**src/rtl/cdb_arbiter_if.sv**
```systemverilog
// Bus bundle between the functional units and the CDB arbiter: per-FU requests and grants,
// plus the registered broadcast seen by the reservation stations and the ROB.
interface cdb_arbiter_if #(
   parameter int NUM_FU = 4,
   parameter int ID_W   = 4,
   parameter int VAL_W  = 8
);
   logic [NUM_FU-1:0]             req;
   logic [NUM_FU-1:0][ID_W-1:0]   req_id;
   logic [NUM_FU-1:0][VAL_W-1:0]  req_val;
   logic                          cdb_stall;
   logic [NUM_FU-1:0]             grant;
   logic                          cdb_valid;
   logic [ID_W-1:0]               cdb_id;
   logic [VAL_W-1:0]              cdb_val;

   // The functional units and the broadcast consumers sit on the master side
   modport master (
      output req, req_id, req_val, cdb_stall,
      input  grant, cdb_valid, cdb_id, cdb_val
   );

   modport slave (
      input  req, req_id, req_val, cdb_stall,
      output grant, cdb_valid, cdb_id, cdb_val
   );
endinterface

```
**src/rtl/cdb_arbiter.sv**
```systemverilog
// Round-robin common-data-bus arbiter: one combinational one-hot grant per cycle, registered broadcast.
// Optional saturating statistics counters are built only when CDB_STATS_EN is defined.
module cdb_arbiter #(
   parameter int NUM_FU = 4,
   parameter int ID_W   = 4,
   parameter int VAL_W  = 8
) (
   input  logic        clk,
   input  logic        rst,
   cdb_arbiter_if.slave bus,
   output logic [15:0] stat_grants,
   output logic [15:0] stat_conflicts
);
   localparam int PTR_W = $clog2(NUM_FU);

   logic [PTR_W-1:0]  ptr;
   logic [PTR_W-1:0]  ptr_next;
   logic [PTR_W-1:0]  grant_idx;
   logic              grant_any;
   logic [NUM_FU-1:0] grant_vec;
   logic              valid_q;
   logic [ID_W-1:0]   id_q;
   logic [VAL_W-1:0]  val_q;

   // Scan from ptr upward (mod NUM_FU); the first requester wins. Reset and stall suppress grants.
   always_comb begin : arb_scan
      logic [PTR_W-1:0] idx;
      idx       = '0;
      grant_vec = '0;
      grant_idx = '0;
      grant_any = 1'b0;
      if (!rst && !bus.cdb_stall) begin
         for (int k = 0; k < NUM_FU; k++) begin
            idx = PTR_W'((int'(ptr) + k) % NUM_FU);
            if (!grant_any && bus.req[idx]) begin
               grant_any      = 1'b1;
               grant_idx      = idx;
               grant_vec[idx] = 1'b1;
            end
         end
      end
   end

   always_comb begin
      ptr_next = ptr;
      if (grant_any) begin
         ptr_next = (grant_idx == PTR_W'(NUM_FU - 1)) ? '0 : grant_idx + 1'b1;
      end
   end

   always_ff @(posedge clk or posedge rst) begin
      if (rst) begin
         ptr     <= '0;
         valid_q <= 1'b0;
         id_q    <= '0;
         val_q   <= '0;
      end else begin
         valid_q <= grant_any;
         ptr     <= ptr_next;
         if (grant_any) begin
            id_q  <= bus.req_id[grant_idx];
            val_q <= bus.req_val[grant_idx];
         end
      end
   end

   assign bus.grant     = grant_vec;
   assign bus.cdb_valid = valid_q;
   assign bus.cdb_id    = id_q;
   assign bus.cdb_val   = val_q;

`ifdef CDB_STATS_EN
   logic [15:0] grants_q;
   logic [15:0] conflicts_q;
   logic        multi_req;

   assign multi_req = ($countones(bus.req) >= 2);

   // Both counters stick at all-ones rather than wrapping
   always_ff @(posedge clk or posedge rst) begin
      if (rst) begin
         grants_q    <= '0;
         conflicts_q <= '0;
      end else begin
         if (grant_any && (grants_q != 16'hFFFF)) begin
            grants_q <= grants_q + 16'd1;
         end
         if (multi_req && !bus.cdb_stall && (conflicts_q != 16'hFFFF)) begin
            conflicts_q <= conflicts_q + 16'd1;
         end
      end
   end

   assign stat_grants    = grants_q;
   assign stat_conflicts = conflicts_q;
`else
   assign stat_grants    = '0;
   assign stat_conflicts = '0;
`endif

endmodule

```
**src/flat_wrapper.sv**
```systemverilog
// flat-port wrapper written by rule: the top's interface ports become plain ports
module cdb_arbiter_flat 
#(
   parameter int NUM_FU = 4,
   parameter int ID_W   = 4,
   parameter int VAL_W  = 8
)
  (clk, rst, stat_grants, stat_conflicts, bus_req, bus_req_id, bus_req_val, bus_cdb_stall, bus_grant, bus_cdb_valid, bus_cdb_id, bus_cdb_val);
  cdb_arbiter_if #(.NUM_FU(NUM_FU), .ID_W(ID_W), .VAL_W(VAL_W)) bus_i ();
  input  logic clk;
  input  logic rst;
  output logic [15:0] stat_grants;
  output logic [15:0] stat_conflicts;
  input wire logic [$bits(bus_i.req)-1:0] bus_req;
  input wire logic [$bits(bus_i.req_id)-1:0] bus_req_id;
  input wire logic [$bits(bus_i.req_val)-1:0] bus_req_val;
  input wire logic [$bits(bus_i.cdb_stall)-1:0] bus_cdb_stall;
  output wire logic [$bits(bus_i.grant)-1:0] bus_grant;
  output wire logic [$bits(bus_i.cdb_valid)-1:0] bus_cdb_valid;
  output wire logic [$bits(bus_i.cdb_id)-1:0] bus_cdb_id;
  output wire logic [$bits(bus_i.cdb_val)-1:0] bus_cdb_val;
  assign bus_i.req = bus_req;
  assign bus_i.req_id = bus_req_id;
  assign bus_i.req_val = bus_req_val;
  assign bus_i.cdb_stall = bus_cdb_stall;
  assign bus_grant = bus_i.grant;
  assign bus_cdb_valid = bus_i.cdb_valid;
  assign bus_cdb_id = bus_i.cdb_id;
  assign bus_cdb_val = bus_i.cdb_val;
  cdb_arbiter #(.NUM_FU(NUM_FU), .ID_W(ID_W), .VAL_W(VAL_W)) u_core (.clk(clk), .rst(rst), .bus(bus_i), .stat_grants(stat_grants), .stat_conflicts(stat_conflicts));
endmodule
```
**config.mk**
```make
export PLATFORM = ihp-sg13g2
export DESIGN_NAME = cdb_arbiter_flat
export DESIGN_NICKNAME = d
export VERILOG_FILES = /design/src/rtl/cdb_arbiter_if.sv /design/src/rtl/cdb_arbiter.sv /design/src/flat_wrapper.sv
export SDC_FILE = /design/constraint.sdc
export NUM_CORES = 1
export LEC_CHECK = 0
export BUFFER_PORTS_ARGS = -buffer_cell sg13g2_buf_2
export CAP_MARGIN = 10
export CORE_UTILIZATION = 44
export CTS_BUF_LIST = sg13g2_buf_4 sg13g2_buf_8 sg13g2_buf_16
export CTS_CLUSTER_DIAMETER = 120
export DETAILED_ROUTE_END_ITERATION = 10
export PLACE_DENSITY = 0.82
export RECOVER_POWER = 25
export SETUP_SLACK_MARGIN = 0.1
export SYNTH_ARGS = -nofsm -noshare
export SYNTH_HDL_FRONTEND = slang
export SYNTH_SLANG_ARGS = --single-unit
export TNS_END_PERCENT = 5
```
**constraint.sdc**
```tcl
create_clock -name clk -period 1.5 [get_ports clk]
set_input_delay 0.075 -clock clk [delete_from_list [all_inputs] [get_ports clk]]
set_output_delay 0.075 -clock clk [all_outputs]
set_load 0.02 [all_outputs]
```
# [Word-level counts from Yosys, hierarchy flattened]
# Cells that the tools add are included.
[word_totals] reg_bits=15 word_cells=76
[op_classes] addsub=4 n_mux=42 reduce_logical=13 eq_ne=1 bitwise_logic=3 order_cmp=9
[op_table] op="$mux 4" count=9
[op_table] op="$bmux 8 s2" count=1
[op_table] op="$mux 1" count=16
[op_table] op="$lt 2x3->1 const B" count=5
[op_table] op="$mux 2" count=6
[op_table] op="$or 4x4->4" count=3
[op_table] op="$bmux 1 s2" count=4
[op_table] op="$bmux 4 s2" count=1
[op_table] op="$demux 1 s2" count=4
[op_table] op="$ge 2x1->1 const B" count=4
[op_table] op="$logic_and 1x1->1" count=8
[op_table] op="$mux 8" count=1
[op_table] op="$logic_not 1->1" count=5
[op_table] op="$add 2x1->2 const B" count=2
[op_table] op="$add 2x2->2 const B" count=2
[op_table] op="$eq 2x2->1 const B" count=1

# [Logic depth before layout (Yosys ltp)]
# Gate-level depths: netlist of the first run.
[logic_depth] ltp_word=18 ltp_mapped=8 mapped_depth_nobuf=6

# [Worst setup path before layout of the first run]
# Ideal clock, no wire load.
[synth_path] path_kind="register -> register" startpoint="register u_core.ptr[1]" endpoint="register u_core.id_q[1] (netlist: u_core.bus.cdb_id[1])" n_path_buf=3 path_stages_with_launch=9 required_ns=1.373 setup_slack_ns=0.373 arrival_time_ns=0.999 cell_sequence="dfrbpq_1 -> buf_8 -> or4_1 -> buf_4 -> and2_1 -> a21oi_1 -> buf_4 -> o21ai_1 -> o21ai_1"
[synth_via] elab_chain_len=18 word_cells_on_any_way=32 classes_between="add/sub: 3; mux: 23; reduce/logical: 6"
[synth_rtl] item="start: declaration" line_no="cdb_arbiter.sv:16" rtl="logic [PTR_W-1:0] ptr;"
[synth_rtl] item="start signal: assignment" line_no="cdb_arbiter.sv:59" rtl="ptr <= ptr_next;"
[synth_rtl] item="$bmux 1 s2" line_no="cdb_arbiter.sv:35" rtl="if (!grant_any && bus.req[idx]) begin"
[synth_rtl] item="$mux 1 (implied by the code)" line_no="cdb_arbiter.sv:35"
[synth_rtl] item="$mux 1" line_no="cdb_arbiter.sv:35"
[synth_rtl] item="$mux 1" line_no="cdb_arbiter.sv:32" rtl="if (!rst && !bus.cdb_stall) begin"
[synth_rtl] item="$logic_not 1->1" line_no="cdb_arbiter.sv:35"
[synth_rtl] item="$logic_and 1x1->1" line_no="cdb_arbiter.sv:35"
[synth_rtl] item="$mux 1" line_no="cdb_arbiter.sv:35"
[synth_rtl] item="$mux 1" line_no="cdb_arbiter.sv:32"
[synth_rtl] item="(+2 left out)"
[synth_rtl] item="$mux 1" line_no="cdb_arbiter.sv:35"
[synth_rtl] item="$mux 1" line_no="cdb_arbiter.sv:32"
[synth_rtl] item="$logic_not 1->1" line_no="cdb_arbiter.sv:35"
[synth_rtl] item="$logic_and 1x1->1" line_no="cdb_arbiter.sv:35"
[synth_rtl] item="$mux 2" line_no="cdb_arbiter.sv:35"
[synth_rtl] item="$mux 2" line_no="cdb_arbiter.sv:32"
[synth_rtl] item="$bmux 4 s2" line_no="cdb_arbiter.sv:61" rtl="id_q <= bus.req_id[grant_idx];"
[synth_rtl] item="$mux 4 (implied by the code)" line_no="cdb_arbiter.sv:61"
[synth_rtl] item="end signal: assignment" line_no="cdb_arbiter.sv:61"
[synth_rtl] item="end: declaration" line_no="cdb_arbiter.sv:22" rtl="logic [ID_W-1:0] id_q;"
# Parallel ways exist; a longest one is shown, timed or not. The select of a mux whose other input is x is not followed.
# A chain may end at the register's enable or synchronous reset.

# [Final worst setup path of the first run]
[layout_path] startpoint="register u_core.ptr[0]" endpoint="register u_core.val_q[2] (netlist: u_core.bus.cdb_val[2])"
[layout_via] elab_chain_len=18 word_cells_on_any_way=32 classes_between="add/sub: 3; mux: 23; reduce/logical: 6"
[layout_rtl] item="$bmux 1 s2" line_no="cdb_arbiter.sv:35"
[layout_rtl] item="$mux 1 (implied by the code)" line_no="cdb_arbiter.sv:35"
[layout_rtl] item="$mux 1" line_no="cdb_arbiter.sv:35"
[layout_rtl] item="$mux 1" line_no="cdb_arbiter.sv:32"
[layout_rtl] item="$logic_not 1->1" line_no="cdb_arbiter.sv:35"
[layout_rtl] item="$logic_and 1x1->1" line_no="cdb_arbiter.sv:35"
[layout_rtl] item="$mux 1" line_no="cdb_arbiter.sv:35"
[layout_rtl] item="$mux 1" line_no="cdb_arbiter.sv:32"
[layout_rtl] item="(+2 left out)"
[layout_rtl] item="$mux 1" line_no="cdb_arbiter.sv:35"
[layout_rtl] item="$mux 1" line_no="cdb_arbiter.sv:32"
[layout_rtl] item="$logic_not 1->1" line_no="cdb_arbiter.sv:35"
[layout_rtl] item="$logic_and 1x1->1" line_no="cdb_arbiter.sv:35"
[layout_rtl] item="$mux 2" line_no="cdb_arbiter.sv:35"
[layout_rtl] item="$mux 2" line_no="cdb_arbiter.sv:32"
[layout_rtl] item="$bmux 8 s2" line_no="cdb_arbiter.sv:62" rtl="val_q <= bus.req_val[grant_idx];"
[layout_rtl] item="$mux 8 (implied by the code)" line_no="cdb_arbiter.sv:62"
[layout_rtl] item="end signal: assignment" line_no="cdb_arbiter.sv:62"
[layout_rtl] item="end: declaration" line_no="cdb_arbiter.sv:23" rtl="logic [VAL_W-1:0] val_q;"
# Parallel ways exist; a longest one is shown, timed or not. The select of a mux whose other input is x is not followed.

==> summary.md, run 1 <==
| Metric | Value |
|---|---|
| Io pins | 104 |
| Cell Area, Synth | 2340 um^2 |
| Total power draw | 1.38 mW |
| Synth area leaders | dfrbpq_1, o21ai_1, buf_1 |
| Via density per instance | 5.01 |
| Synthesized area per cell | 11.7 um^2 |
| HPWL Detailed | 5640 um |
| Layout area overhead | 32.3% |
| Critical Path AT | 1.37 ns |
| Critical path fanouts, max | 8 |
| Layout Nets | 342 |
| Num Clock Sinks | 15 |
| Seq/Total Area, Yosys | 31.5% |
| Die Span X | 108 um |
| Site row count | 18 |
| DRT antenna net count | 0 |
| Complex-gate fraction of the synthesized area | 23.2% |
| Synth warn | 1 |
| Maximum clock path buffer count | 2 |
| Setup TNS | 0 ns |
| Leak | 132 nW |
| Dominant synthesized flop cell | dfrbpq_1 |
| Final worst clock skew | 0.00685 ns |
| Total CTS buffers | 5 |
| RSZ-0062 raised after global routing | true |
| Outcome | completed |
| Routed vias | 1434 |
| Main combinational cell family by area after synthesis | simple AND/OR/NAND/NOR gates |
| Peak supply drop | 2700 uV |
| Drt wl/cell | 22.3 um |
| Synth area leader | dfrbpq_1 |
| First-pass GRT wire length | 9090 um |
| Initial antenna violation count | 0 |
| Core ar. | 4930 um^2 |
| Final Max Tran Viols | 0 |
| H-tree depth reported by CTS | 2 |
| Setup CP Type | register to register |
| Top achievable clock speed | 766 MHz |
| Synth cell count leaders | buf_1, o21ai_1, inv_1 |
| Largest net degree at the start of global routing | 9 |
| Crit. End Element | register |
| Top-area cell type share of the netlist area | 31.5% |
| Hold Buf Count CTS | 0 |
| Syn Inst Count | 200 |
| Die area | 11600 um^2 |
| Share of layout cells above drive strength 1 | 26.9% |
| Most frequent cell after synthesis | buf_1 |
| Num tapcells | 0 |
| Max capacitance violation total | 0 |
| Final Setup Violations | 0 |
| Max-fanout violation count | 0 |
| Critical path launch point type | register |
| Dpl cells | 277 |
| CTS root buf | buf_4 |
| TritonRoute pass-1 iters | 4 |
| Post-synthesis simple-gate area fraction | 25.3% |
| CTS clk-pin slew, worst paths | 0.04 ns |
| Drt drc | 0 |
| Least-Margin Pin Slew | 0.226 ns |
| Unique masters post-synth | 24 |
| Number of global-route vias before repair | 1433 |
| FF+latch count, synth | 15 |
| Die height | 108 um |
| I/O Buffers | 71 |
| Total track usage | 7.36% |
| Final Hold Fails | 0 |
| Total Routed Length | 6380 um |
| Remaining Overflow, GRT | 0 |
| # diodes | 0 |
| Starting Density | 47.4% |
| Hold crit path type | input port to register |
| Worst endpoint required time | 1.56 ns |
| Period utilization | 87.1% |
| Rel. slew slack | 91.0% |
| Non-Filler Instances | 286 |
| Minimum setup slack among reg-to-reg paths | 0.19 ns |
| Minimum clock period after layout | 1.31 ns |
| Mux cell area share after synthesis | 0% |
| Worst-Skew Late Latency | 0.18 ns |
| CTS tree | built |
| 1st-iter DRT viols | 86 |
| Final GP Congestion | 0.600 |
| Power Dens Cells | 446 nW/um^2 |
| Xor and xnor area share after synthesis | 0% |
[sequential cells by signal, summed over array words and instances, names as in the netlist]
signal / count
u_core.bus.cdb_id: 4
u_core.bus.cdb_valid: 1
u_core.bus.cdb_val: 8
u_core.ptr: 2
[power by group]
part,switching (mW),internal (mW)
Clock,0.0969,0.124
Sequential,0.0320,0.637
Combinational,0.283,0.206
Total,0.412,0.967
[critical path, cell delays in order, from the launching register on]
cell      delay, ns
dfrbpq_1       0.22
nand2b_1       0.10
nand4_1        0.17
buf_2          0.14
buf_1          0.13
buf_1          0.13
nand3_1        0.06
nand3b_1       0.09
o21ai_1        0.06
o21ai_1        0.08
[layer usage]
metal | global-route usage [%] | routed length, um | share of wire (%) | vias to the layer above
Metal1 | - | - | - | 788
Metal2 | 18.9 | 3360 | 53 | 612
Metal4 | 0 | 144 | 2.3 | 0
Metal3 | 11.4 | 2880 | 45 | 34
Metal5 | 0 | 0 | 0 | -
[through the flow]
stage	hold WS [ns]	utilization (%)	instance area [um^2]	setup slack (ns)
6_report	0.129	62.7	3090	0.194
3_3_place_gp	0.271	60.6	2990	0.223
3_5_place_dp	0.276	60.6	2990	0.166
2_1_floorplan	0.239	-	2560	0.373
4_1_cts	0.122	62.1	3060	0.160
5_1_grt	0.120	62.7	3090	0.0794
[placed cells by master, fill, tap and decap left out, types with 11 or more instances in the layout]
cell      Yosys  final
a21oi_1      14     14
buf_1        40     24
buf_2         0     69
dfrbpq_1     15     14
inv_1        19     20
nand2_1      15     15
nand3_1      14     14
nand3b_1     11     11
o21ai_1      39     39
tielo         1     32
[cells by family after synthesis]
family | after synthesis
buf+inv | 63
simple gates | 63
flops | 15
other cells | 1
compound gates | 58
[final timing paths]
| path | depth (start not counted) | end | from |
|---|---|---|---|
| max in group asynchronous | 3 | u_core.bus.cdb_val[5] | rst |
| hold reg to reg | 2 | u_core.bus.cdb_val[1] | u_core.bus.cdb_val[1] |
| setup / recovery | 9 | u_core.bus.cdb_val[2] | u_core.ptr[0] |
| min in group asynchronous | 2 | u_core.ptr[0] | rst |
| setup reg to reg | 9 | u_core.bus.cdb_val[2] | u_core.ptr[0] |
| hold / removal | 3 | u_core.bus.cdb_val[2] | bus_req_val[2] |
[cell type report]
| class | count | area, um^2 |
|---|---|---|
| fill | 273 | 1840 |
| multi-input combinational | 121 | 1140 |
| timing repair buffer | 93 | 800 |
| sequential | 15 | 737 |
| tie | 32 | 232 |
| inverter | 19 | 103 |
| clock buffer | 5 | 72.6 |
| clock inverter | 1 | 5.44 |
[what timing repair did]
action / CTS / global route
setup buffers: 0 / 3
gates resized for setup: 0 / 4
setup endpoints to repair: 0 / 11
No activity file was read; power rests on OpenSTA's default activity.
==> run 2: changes to the inputs <==
- ABC_AREA: unset -> 1
- CAP_MARGIN: 10 -> unset
- CORE_UTILIZATION: 44 -> 47
==> summary.md, run 2 <==
| Metric | Value |
|---|---|
| # diodes | 0 (unchanged) |
| Placed cell area | 3730 um^2 (was 2990 um^2) |
| Failing checks | negative setup slack |
| Outcome | finished with violations (was completed) |
| Clock share of power | 6.8% (was 16.0%) |
| 1st-iter DRT viols | 170 (was 86) |
| Final worst clock skew | 0.00257 ns (was 0.00685 ns) |
| Most frequent cell after synthesis | nand2_1 (was buf_1) |
| FF+latch count, synth | 15 (unchanged) |
| NetSw | 1.40 mW (was 0.412 mW) |
| Worst endpoint required time | 1.42 ns (was 1.56 ns) |
| Critical path launch point type | register (unchanged) |
| CTS clk-pin slew, worst paths | 0.04 ns (about the same) |
| Metal2 Wirelength | 4380 um (was 3360 um) |
| Total CTS buffers | 5 (unchanged) |
| Maximum clock path buffer count | 2 (unchanged) |
| Hold path depth | 5 (was 3) |
| Power Dens Cells | 778 nW/um^2 (was 446 nW/um^2) |
| Total power draw | 3.19 mW (was 1.38 mW) |
| Critical path fanouts, max | 5 (was 8) |
| Minimum clock period after layout | 1.59 ns (was 1.31 ns) |
| Die height | 113 um (was 108 um) |
| Commonest non-fill, non-tap cell in the layout | nand2_1 (was buf_2) |
| Share of power burned in registers | 27.8% (was 48.5%) |
| Final Max Tran Viols | 0 (unchanged) |
| Synth warn | 1 (unchanged) |
| Most frequent cells in the layout | nand2_1, buf_2, nand3_1 (was buf_2, o21ai_1, tielo) |
| CTS root buf | buf_4 (unchanged) |
| Site row count | 20 (was 18) |
| Initial antenna violation count | 0 (unchanged) |
| Total track usage | 8.95% (was 7.36%) |
| Dominant synthesized flop cell | dfrbpq_1 (unchanged) |
| Period utilization | 106% (was 87.1%) |
| Setup CP Type | register to output pin (was register to register) |
| Final GP Congestion | 0.596 (was 0.600) |
| R2R depth | 14 (was 9) |
| CTS tree | built (unchanged) |
| Die Span X | 113 um (was 108 um) |
| Hold Buf Count CTS | 0 (unchanged) |
| Io pins | 104 (unchanged) |
| Synth area leaders | nand2_1, dfrbpq_1, nand3_1 (was dfrbpq_1, o21ai_1, buf_1) |
| First-pass GRT wire length | 12900 um (was 9090 um) |
| Rel. slew slack | 91.9% (was 91.0%) |
| Final worst setup slack | -0.0900 ns (was 0.194 ns) |
| Final Hold Fails | 0 (unchanged) |
| TritonRoute pass-1 iters | 4 (unchanged) |
| Num tapcells | 0 (unchanged) |
| Remaining Overflow, GRT | 0 (unchanged) |
| Max FFs per register | 8 (unchanged) |
| Setup TNS | -0.567 ns (was 0 ns) |
| Syn Inst Count | 281 (was 200) |
| Seq/Total Area, Yosys | 25.6% (was 31.5%) |
| Core ar. | 5880 um^2 (was 4930 um^2) |
| Share of layout cells above drive strength 1 | 32.9% (was 26.9%) |
| Synth area leader | nand2_1 (was dfrbpq_1) |
| Final Instance Area | 4090 um^2 (was 3090 um^2) |
| Pint | 1.78 mW (was 0.967 mW) |
| H-tree depth reported by CTS | 2 (unchanged) |
| Fill count | 324 (was 273) |
| Layout area overhead | 42.5% (was 32.3%) |
| Dpl cells | 374 (was 277) |
| Synth cell count leaders | nand2_1, nand3_1, buf_1 (was buf_1, o21ai_1, inv_1) |
| Sw Share | 44.1% (was 29.9%) |
| Via density per instance | 5.34 (was 5.01) |
| Least-Margin Pin Slew | 0.204 ns (was 0.226 ns) |
| Starting Density | 48.9% (was 47.4%) |
| RSZ-0062 raised after global routing | true (unchanged) |
| Metal4 Wirelength | 460 um (was 144 um) |
| Routed vias | 2111 (was 1434) |
| Num Clock Sinks | 15 (unchanged) |
| Crit. End Element | output pin (was register) |
| Top-area cell type share of the netlist area | 27.0% (was 31.5%) |
| Unique masters post-synth | 20 (was 24) |
| Drt wl/cell | 22.1 um (was 22.3 um) |
| Synthesized area per cell | 10.2 um^2 (was 11.7 um^2) |
| Peak supply drop | 12200 uV (was 2700 uV) |
| Non-Filler Instances | 395 (was 286) |
| I/O Buffers | 71 (unchanged) |
| Max capacitance violation total | 0 (unchanged) |
| Die area | 12800 um^2 (was 11600 um^2) |
| Hold crit path type | input port to register (unchanged) |
| Number of global-route vias before repair | 2118 (was 1433) |
| Total Routed Length | 8710 um (was 6380 um) |
| Leak | 134 nW (was 132 nW) |
| Layout Nets | 451 (was 342) |
| Worst slack, placed | -0.0531 ns (was 0.166 ns) |
| DRT antenna net count | 0 (unchanged) |
| Top achievable clock speed | 629 MHz (was 766 MHz) |
| Largest net degree at the start of global routing | 9 (unchanged) |
| Drt drc | 0 (unchanged) |
| Combinational cell fraction of total power | 65.4% (was 35.4%) |
| Worst-Skew Late Latency | 0.18 ns (about the same) |
| Critical Path AT | 1.52 ns (was 1.37 ns) |
| HPWL Detailed | 6820 um (was 5640 um) |
| Final Setup Violations | 14 (was 0) |
| Cell Area, Synth | 2870 um^2 (was 2340 um^2) |
| Metal3 wire length | 3860 um (was 2880 um) |
| Max-fanout violation count | 0 (unchanged) |
## run 2: cell types whose count changed after synthesis, sizes merged, moves of 5 or more
| cell | previous run | this run |
|---|---|---|
| nor3 | 2 | 7 |
| nand2 | 16 | 110 |
| nor2 | 4 | 22 |
| o21ai | 39 | 2 |
| nand4 | 1 | 14 |
| a21oi | 14 | 7 |
| inv | 19 | 14 |
| nand3b | 11 | 0 |
| nand2b | 5 | 0 |
| nand3 | 14 | 40 |
| or2 | 5 | 0 |
## run 2: cell families (layout without fill, tap and decap cells)
kind of cell / count (synthesis) / count (layout) / synth area share [%]
simple gates: 193 / 193 / 54.1
buf+inv: 61 / 144 / 16.2
flops: 15 / 15 / 25.6
compound gates: 9 / 9 / 2.84
xor+xnor: 2 / 2 / 1.01
other cells: 1 / 32 / 0.253
## run 2: metal layers
| metal | vias up | part of all wire, % | track usage (%) |
|---|---|---|---|
| Metal1 | 1079 | - | - |
| Metal2 | 941 | 50 | 22.0 |
| Metal3 | 89 | 44 | 14.6 |
| Metal4 | 2 | 5.3 | 0.114 |
| Metal5 | - | 0.14 | 0 |
## run 2: timing repair
action | in CTS | in global routing
endpoints found under the setup margin | 16 | 18
resized for setup | 18 | 21
setup buffers | 7 | 8
gates cloned | 0 | 0
pin swaps | 5 | 13
## run 2: critical path, cell delays in order (launching register included)
cell and delay, ns:
dfrbpq_2 0.23, buf_8 0.10, xor2_1 0.15, nor2_1 0.08
nor2_2 0.10, buf_1 0.09, buf_1 0.07, buf_1 0.06
buf_1 0.06, nand4_1 0.16, a21oi_2 0.13, buf_8 0.10
## run 2: cell type report
class	instances	area [um^2]	area share (%)
multi-input cells	204	1780	43.5
inverters	14	85.3	2.08
clock buffers	5	72.6	1.77
tie cells	32	232	5.67
flip-flops and latches	15	737	18.0
clock inverters	1	5.44	0.133
repair buffers	124	1180	28.8
## run 2: path summary, 6_finish.rpt
| check | startpoint | endpoint | slack (ns) |
|---|---|---|---|
| min in group asynchronous | rst | u_core.ptr[0] | 0.27 |
| setup / recovery | u_core.ptr[0] | bus_grant[2] | -0.09 |
| hold reg to reg | u_core.bus.cdb_val[0] | u_core.bus.cdb_val[0] | 0.30 |
| max in group asynchronous | rst | u_core.bus.cdb_val[7] | 1.01 |
| setup reg to reg | u_core.ptr[0] | u_core.bus.cdb_id[0] | -0.06 |
| hold / removal | bus_req_id[11] | u_core.bus.cdb_id[3] | 0.16 |
## run 2: metrics by stage
stage | util (%) | hold WS, ns
after floorplan | - | 0.253
after global placement | 63.4 | 0.280
after detailed placement | 63.4 | 0.285
after CTS | 66.5 | 0.148
after global routing | 69.6 | 0.170
final | 69.6 | 0.164
## run 2: power by group through the flow
| stage | clock, mW | combinational (mW) | sequential [mW] |
|---|---|---|---|
| after floorplan | 0 | 1.06 | 0.946 |
| after global placement | 0 | 1.68 | 0.880 |
| after detailed placement | 0 | 1.70 | 0.885 |
| after CTS | 0.218 | 1.84 | 0.882 |
| after global routing | 0.237 | 2.29 | 0.902 |
| final | 0.216 | 2.08 | 0.885 |
==> run 3: changes to the inputs <==
- CELL_PAD_IN_SITES_DETAIL_PLACEMENT: unset -> 2
- CELL_PAD_IN_SITES_GLOBAL_PLACEMENT: unset -> 2
- CORE_UTILIZATION: 47 -> 24
- PLACE_DENSITY: 0.82 -> unset
- PLACE_DENSITY_LB_ADDON: unset -> 0.1
==> summary.md, run 3 (synthesis gave the netlist of run 2 again) <==
| Metric | Value |
|---|---|
| Site row count | 28 (was 20) |
| Critical path launch point type | register (unchanged) |
| Hold Slack | 0.149 ns (was 0.164 ns) |
| Layout Nets | 452 (was 451) |
| Total track usage | 6.53% (was 8.95%) |
| # diodes | 0 (unchanged) |
| 1st-iter DRT viols | 74 (was 170) |
| Starting Density | 24.9% (was 48.9%) |
| Crit-path leading delay family | simple AND/OR/NAND/NOR gates (was buffers and inverters) |
| CTS root buf | buf_4 (unchanged) |
| Failing checks | negative setup slack (unchanged) |
| Critical path fanouts, max | 7 (was 5) |
| Max capacitance violation total | 0 (unchanged) |
| Core ar. | 11500 um^2 (was 5880 um^2) |
| Final Instance Area | 4190 um^2 (was 4090 um^2) |
| Final Setup Violations | 6 (was 14) |
| Most used cell, CP | nor2_1 (was buf_1) |
| Hold Buf Count CTS | 0 (unchanged) |
| Slowest Stage Delay on Critical Path | 0.25 ns (was 0.23 ns) |
| Peak supply drop | 16200 uV (was 12200 uV) |
| Fill count | 904 (was 324) |
| Critical Path Source | u_core.ptr[0] (unchanged) |
| H-tree depth reported by CTS | 2 (unchanged) |
| Worst slack, placed | -0.126 ns (was -0.0531 ns) |
| Least-Margin Pin Slew | 0.213 ns (was 0.204 ns) |
| Remaining Overflow, GRT | 0 (unchanged) |
| Total CTS buffers | 5 (unchanged) |
| Sequential Area | 738 um^2 (was 737 um^2) |
| First-pass GRT wire length | 15500 um (was 12900 um) |
| Area of the multi-input gates | 1810 um^2 (was 1780 um^2) |
| TritonRoute pass-1 iters | 4 (unchanged) |
| Layout area overhead | 45.9% (was 42.5%) |
| Most frequent cells in the layout | nand2_1, buf_2, nand3_1 (unchanged) |
| Final worst clock skew | 0.00153 ns (was 0.00257 ns) |
| Worst r2r src | u_core.ptr[0] (unchanged) |
| Max-fanout violation count | 0 (unchanged) |
| Critical Path AT | 1.48 ns (was 1.52 ns) |
| Minimum clock period after layout | 1.56 ns (was 1.59 ns) |
| RSZ-0062 raised after global routing | true (unchanged) |
| Num tapcells | 0 (unchanged) |
| Setup CP Type | register to output pin (unchanged) |
| Die height | 144 um (was 113 um) |
| Crit. End Element | output pin (unchanged) |
| Leak | 460 nW (was 134 nW) |
| Rel. slew slack | 91.5% (was 91.9%) |
| Crit path buf inv count | 4 (was 6) |
| Final Hold Fails | 0 (unchanged) |
| Final GP Congestion | 0.554 (was 0.596) |
| Io pins | 104 (unchanged) |
| Drt drc | 0 (unchanged) |
| Placed cell area | 3790 um^2 (was 3730 um^2) |
| Via density per instance | 4.94 (was 5.34) |
| Total Routed Length | 10100 um (was 8710 um) |
| Reg2reg end | u_core.bus.cdb_val[6] (was u_core.bus.cdb_id[0]) |
| Initial antenna violation count | 0 (unchanged) |
| Worst endpoint required time | 1.42 ns (about the same) |
| I/O Buffers | 71 (unchanged) |
| Max FFs per register | 8 (unchanged) |
| Maximum clock path buffer count | 2 (unchanged) |
| Routed vias | 1957 (was 2111) |
| DRT antenna net count | 0 (unchanged) |
| Top achievable clock speed | 642 MHz (was 629 MHz) |
| Outcome | finished with violations (unchanged) |
| Drt wl/cell | 25.4 um (was 22.1 um) |
| Worst-Skew Late Latency | 0.18 ns (about the same) |
| Final Max Tran Viols | 0 (unchanged) |
| CTS tree | built (unchanged) |
| CTS clk-pin slew, worst paths | 0.04 ns (about the same) |
| Minimum setup slack among reg-to-reg paths | -0.02 ns (was -0.06 ns) |
| Period utilization | 104% (was 106%) |
| Hold crit path type | input port to asynchronous set/reset pin (was input port to register) |
| Final worst setup slack | -0.0569 ns (was -0.0900 ns) |
| Largest net degree at the start of global routing | 9 (unchanged) |
| Slowest CP cell | dfrbpq_2 (unchanged) |
| Die area | 20800 um^2 (was 12800 um^2) |
| Die Span X | 144 um (was 113 um) |
| Worst path cell trace | buf_2 -> nor2_1 -> nor2_2 -> nor2_1 -> nor2_2 -> buf_1 -> nand3_1 -> buf_1 -> nor3_1 -> nor3_1 -> nor2_1 -> buf_2 (was buf_8 -> xor2_1 -> nor2_1 -> nor2_2 -> buf_1 -> buf_1 -> buf_1 -> buf_1 -> nand4_1 -> a21oi_2 -> buf_8) |
| Power Dens Cells | 800 nW/um^2 (was 778 nW/um^2) |
| Commonest non-fill, non-tap cell in the layout | nand2_1 (unchanged) |
| Share of layout cells above drive strength 1 | 38.1% (was 32.9%) |
| R2R depth | 15 (was 14) |
| Number of global-route vias before repair | 2301 (was 2118) |
| Num Clock Sinks | 15 (unchanged) |
| HPWL Detailed | 8700 um (was 6820 um) |
-- run 3: cell types whose count changed in the layout (fill, tap and decap cells not counted), sizes merged --
| cell | previous run | this run |
|---|---|---|
| buf | 129 | 130 |
-- run 3: final cells by class --
cell class | count | area share [%]
flip-flops and latches | 15 | 17.6
tie cells | 32 | 5.54
clock buffers | 5 | 1.73
repair buffers | 125 | 29.7
multi-input cells | 204 | 43.1
inverters | 14 | 2.16
clock inverters | 1 | 0.130
-- run 3: repair_timing --
| item | in CTS | in global routing |
|---|---|---|
| pin swaps | 9 | 11 |
| setup endpoints to repair | 18 | 18 |
| gates resized for setup | 32 | 27 |
| setup buffers | 4 | 4 |
-- run 3: worst max path at each step --
stage / slack [ns] / to / cells past startpoint
finish: -0.06 / bus_grant[0] / 12
global route: -0.18 / u_core.bus.cdb_val[3] / 15
CTS: -0.02 / bus_grant[3] / 11
detailed placement: -0.13 / u_core.bus.cdb_id[1] / 15
global placement: -0.12 / u_core.bus.cdb_id[2] / 15
floorplan: 0.14 / u_core.bus.cdb_id[1] / 14
-- run 3: stage by stage --
step / util (%) / power [mW] / setup TNS [ns] / instances
floorplan: - / 2.01 / 0 / 312
global placement: 32.9 / 2.77 / -1.17 / 382
detailed placement: 32.9 / 2.81 / -1.21 / 382
CTS: 35.2 / 3.26 / -0.0658 / 392
global route: 36.3 / 3.66 / -2.24 / 396
finish: 36.3 / 3.35 / -0.137 / 396
-- run 3: power breakdown --
| group | internal [mW] | switching, mW |
|---|---|---|
| combinational | 0.988 | 1.25 |
| clock | 0.124 | 0.0961 |
| sequential | 0.800 | 0.0901 |
| total | 1.91 | 1.44 |
-- run 3: layer usage --
| layer | vias to the layer above | part of all wire [%] | global-route usage, % | wire length, um |
|---|---|---|---|---|
| Metal1 | 1084 | - | - | - |
| Metal2 | 869 | 53 | 15.9 | 5340 |
| Metal3 | 4 | 47 | 10.8 | 4710 |
| Metal4 | 0 | 0.23 | 0 | 23 |
| Metal5 | - | 0 | 0 | 0 |
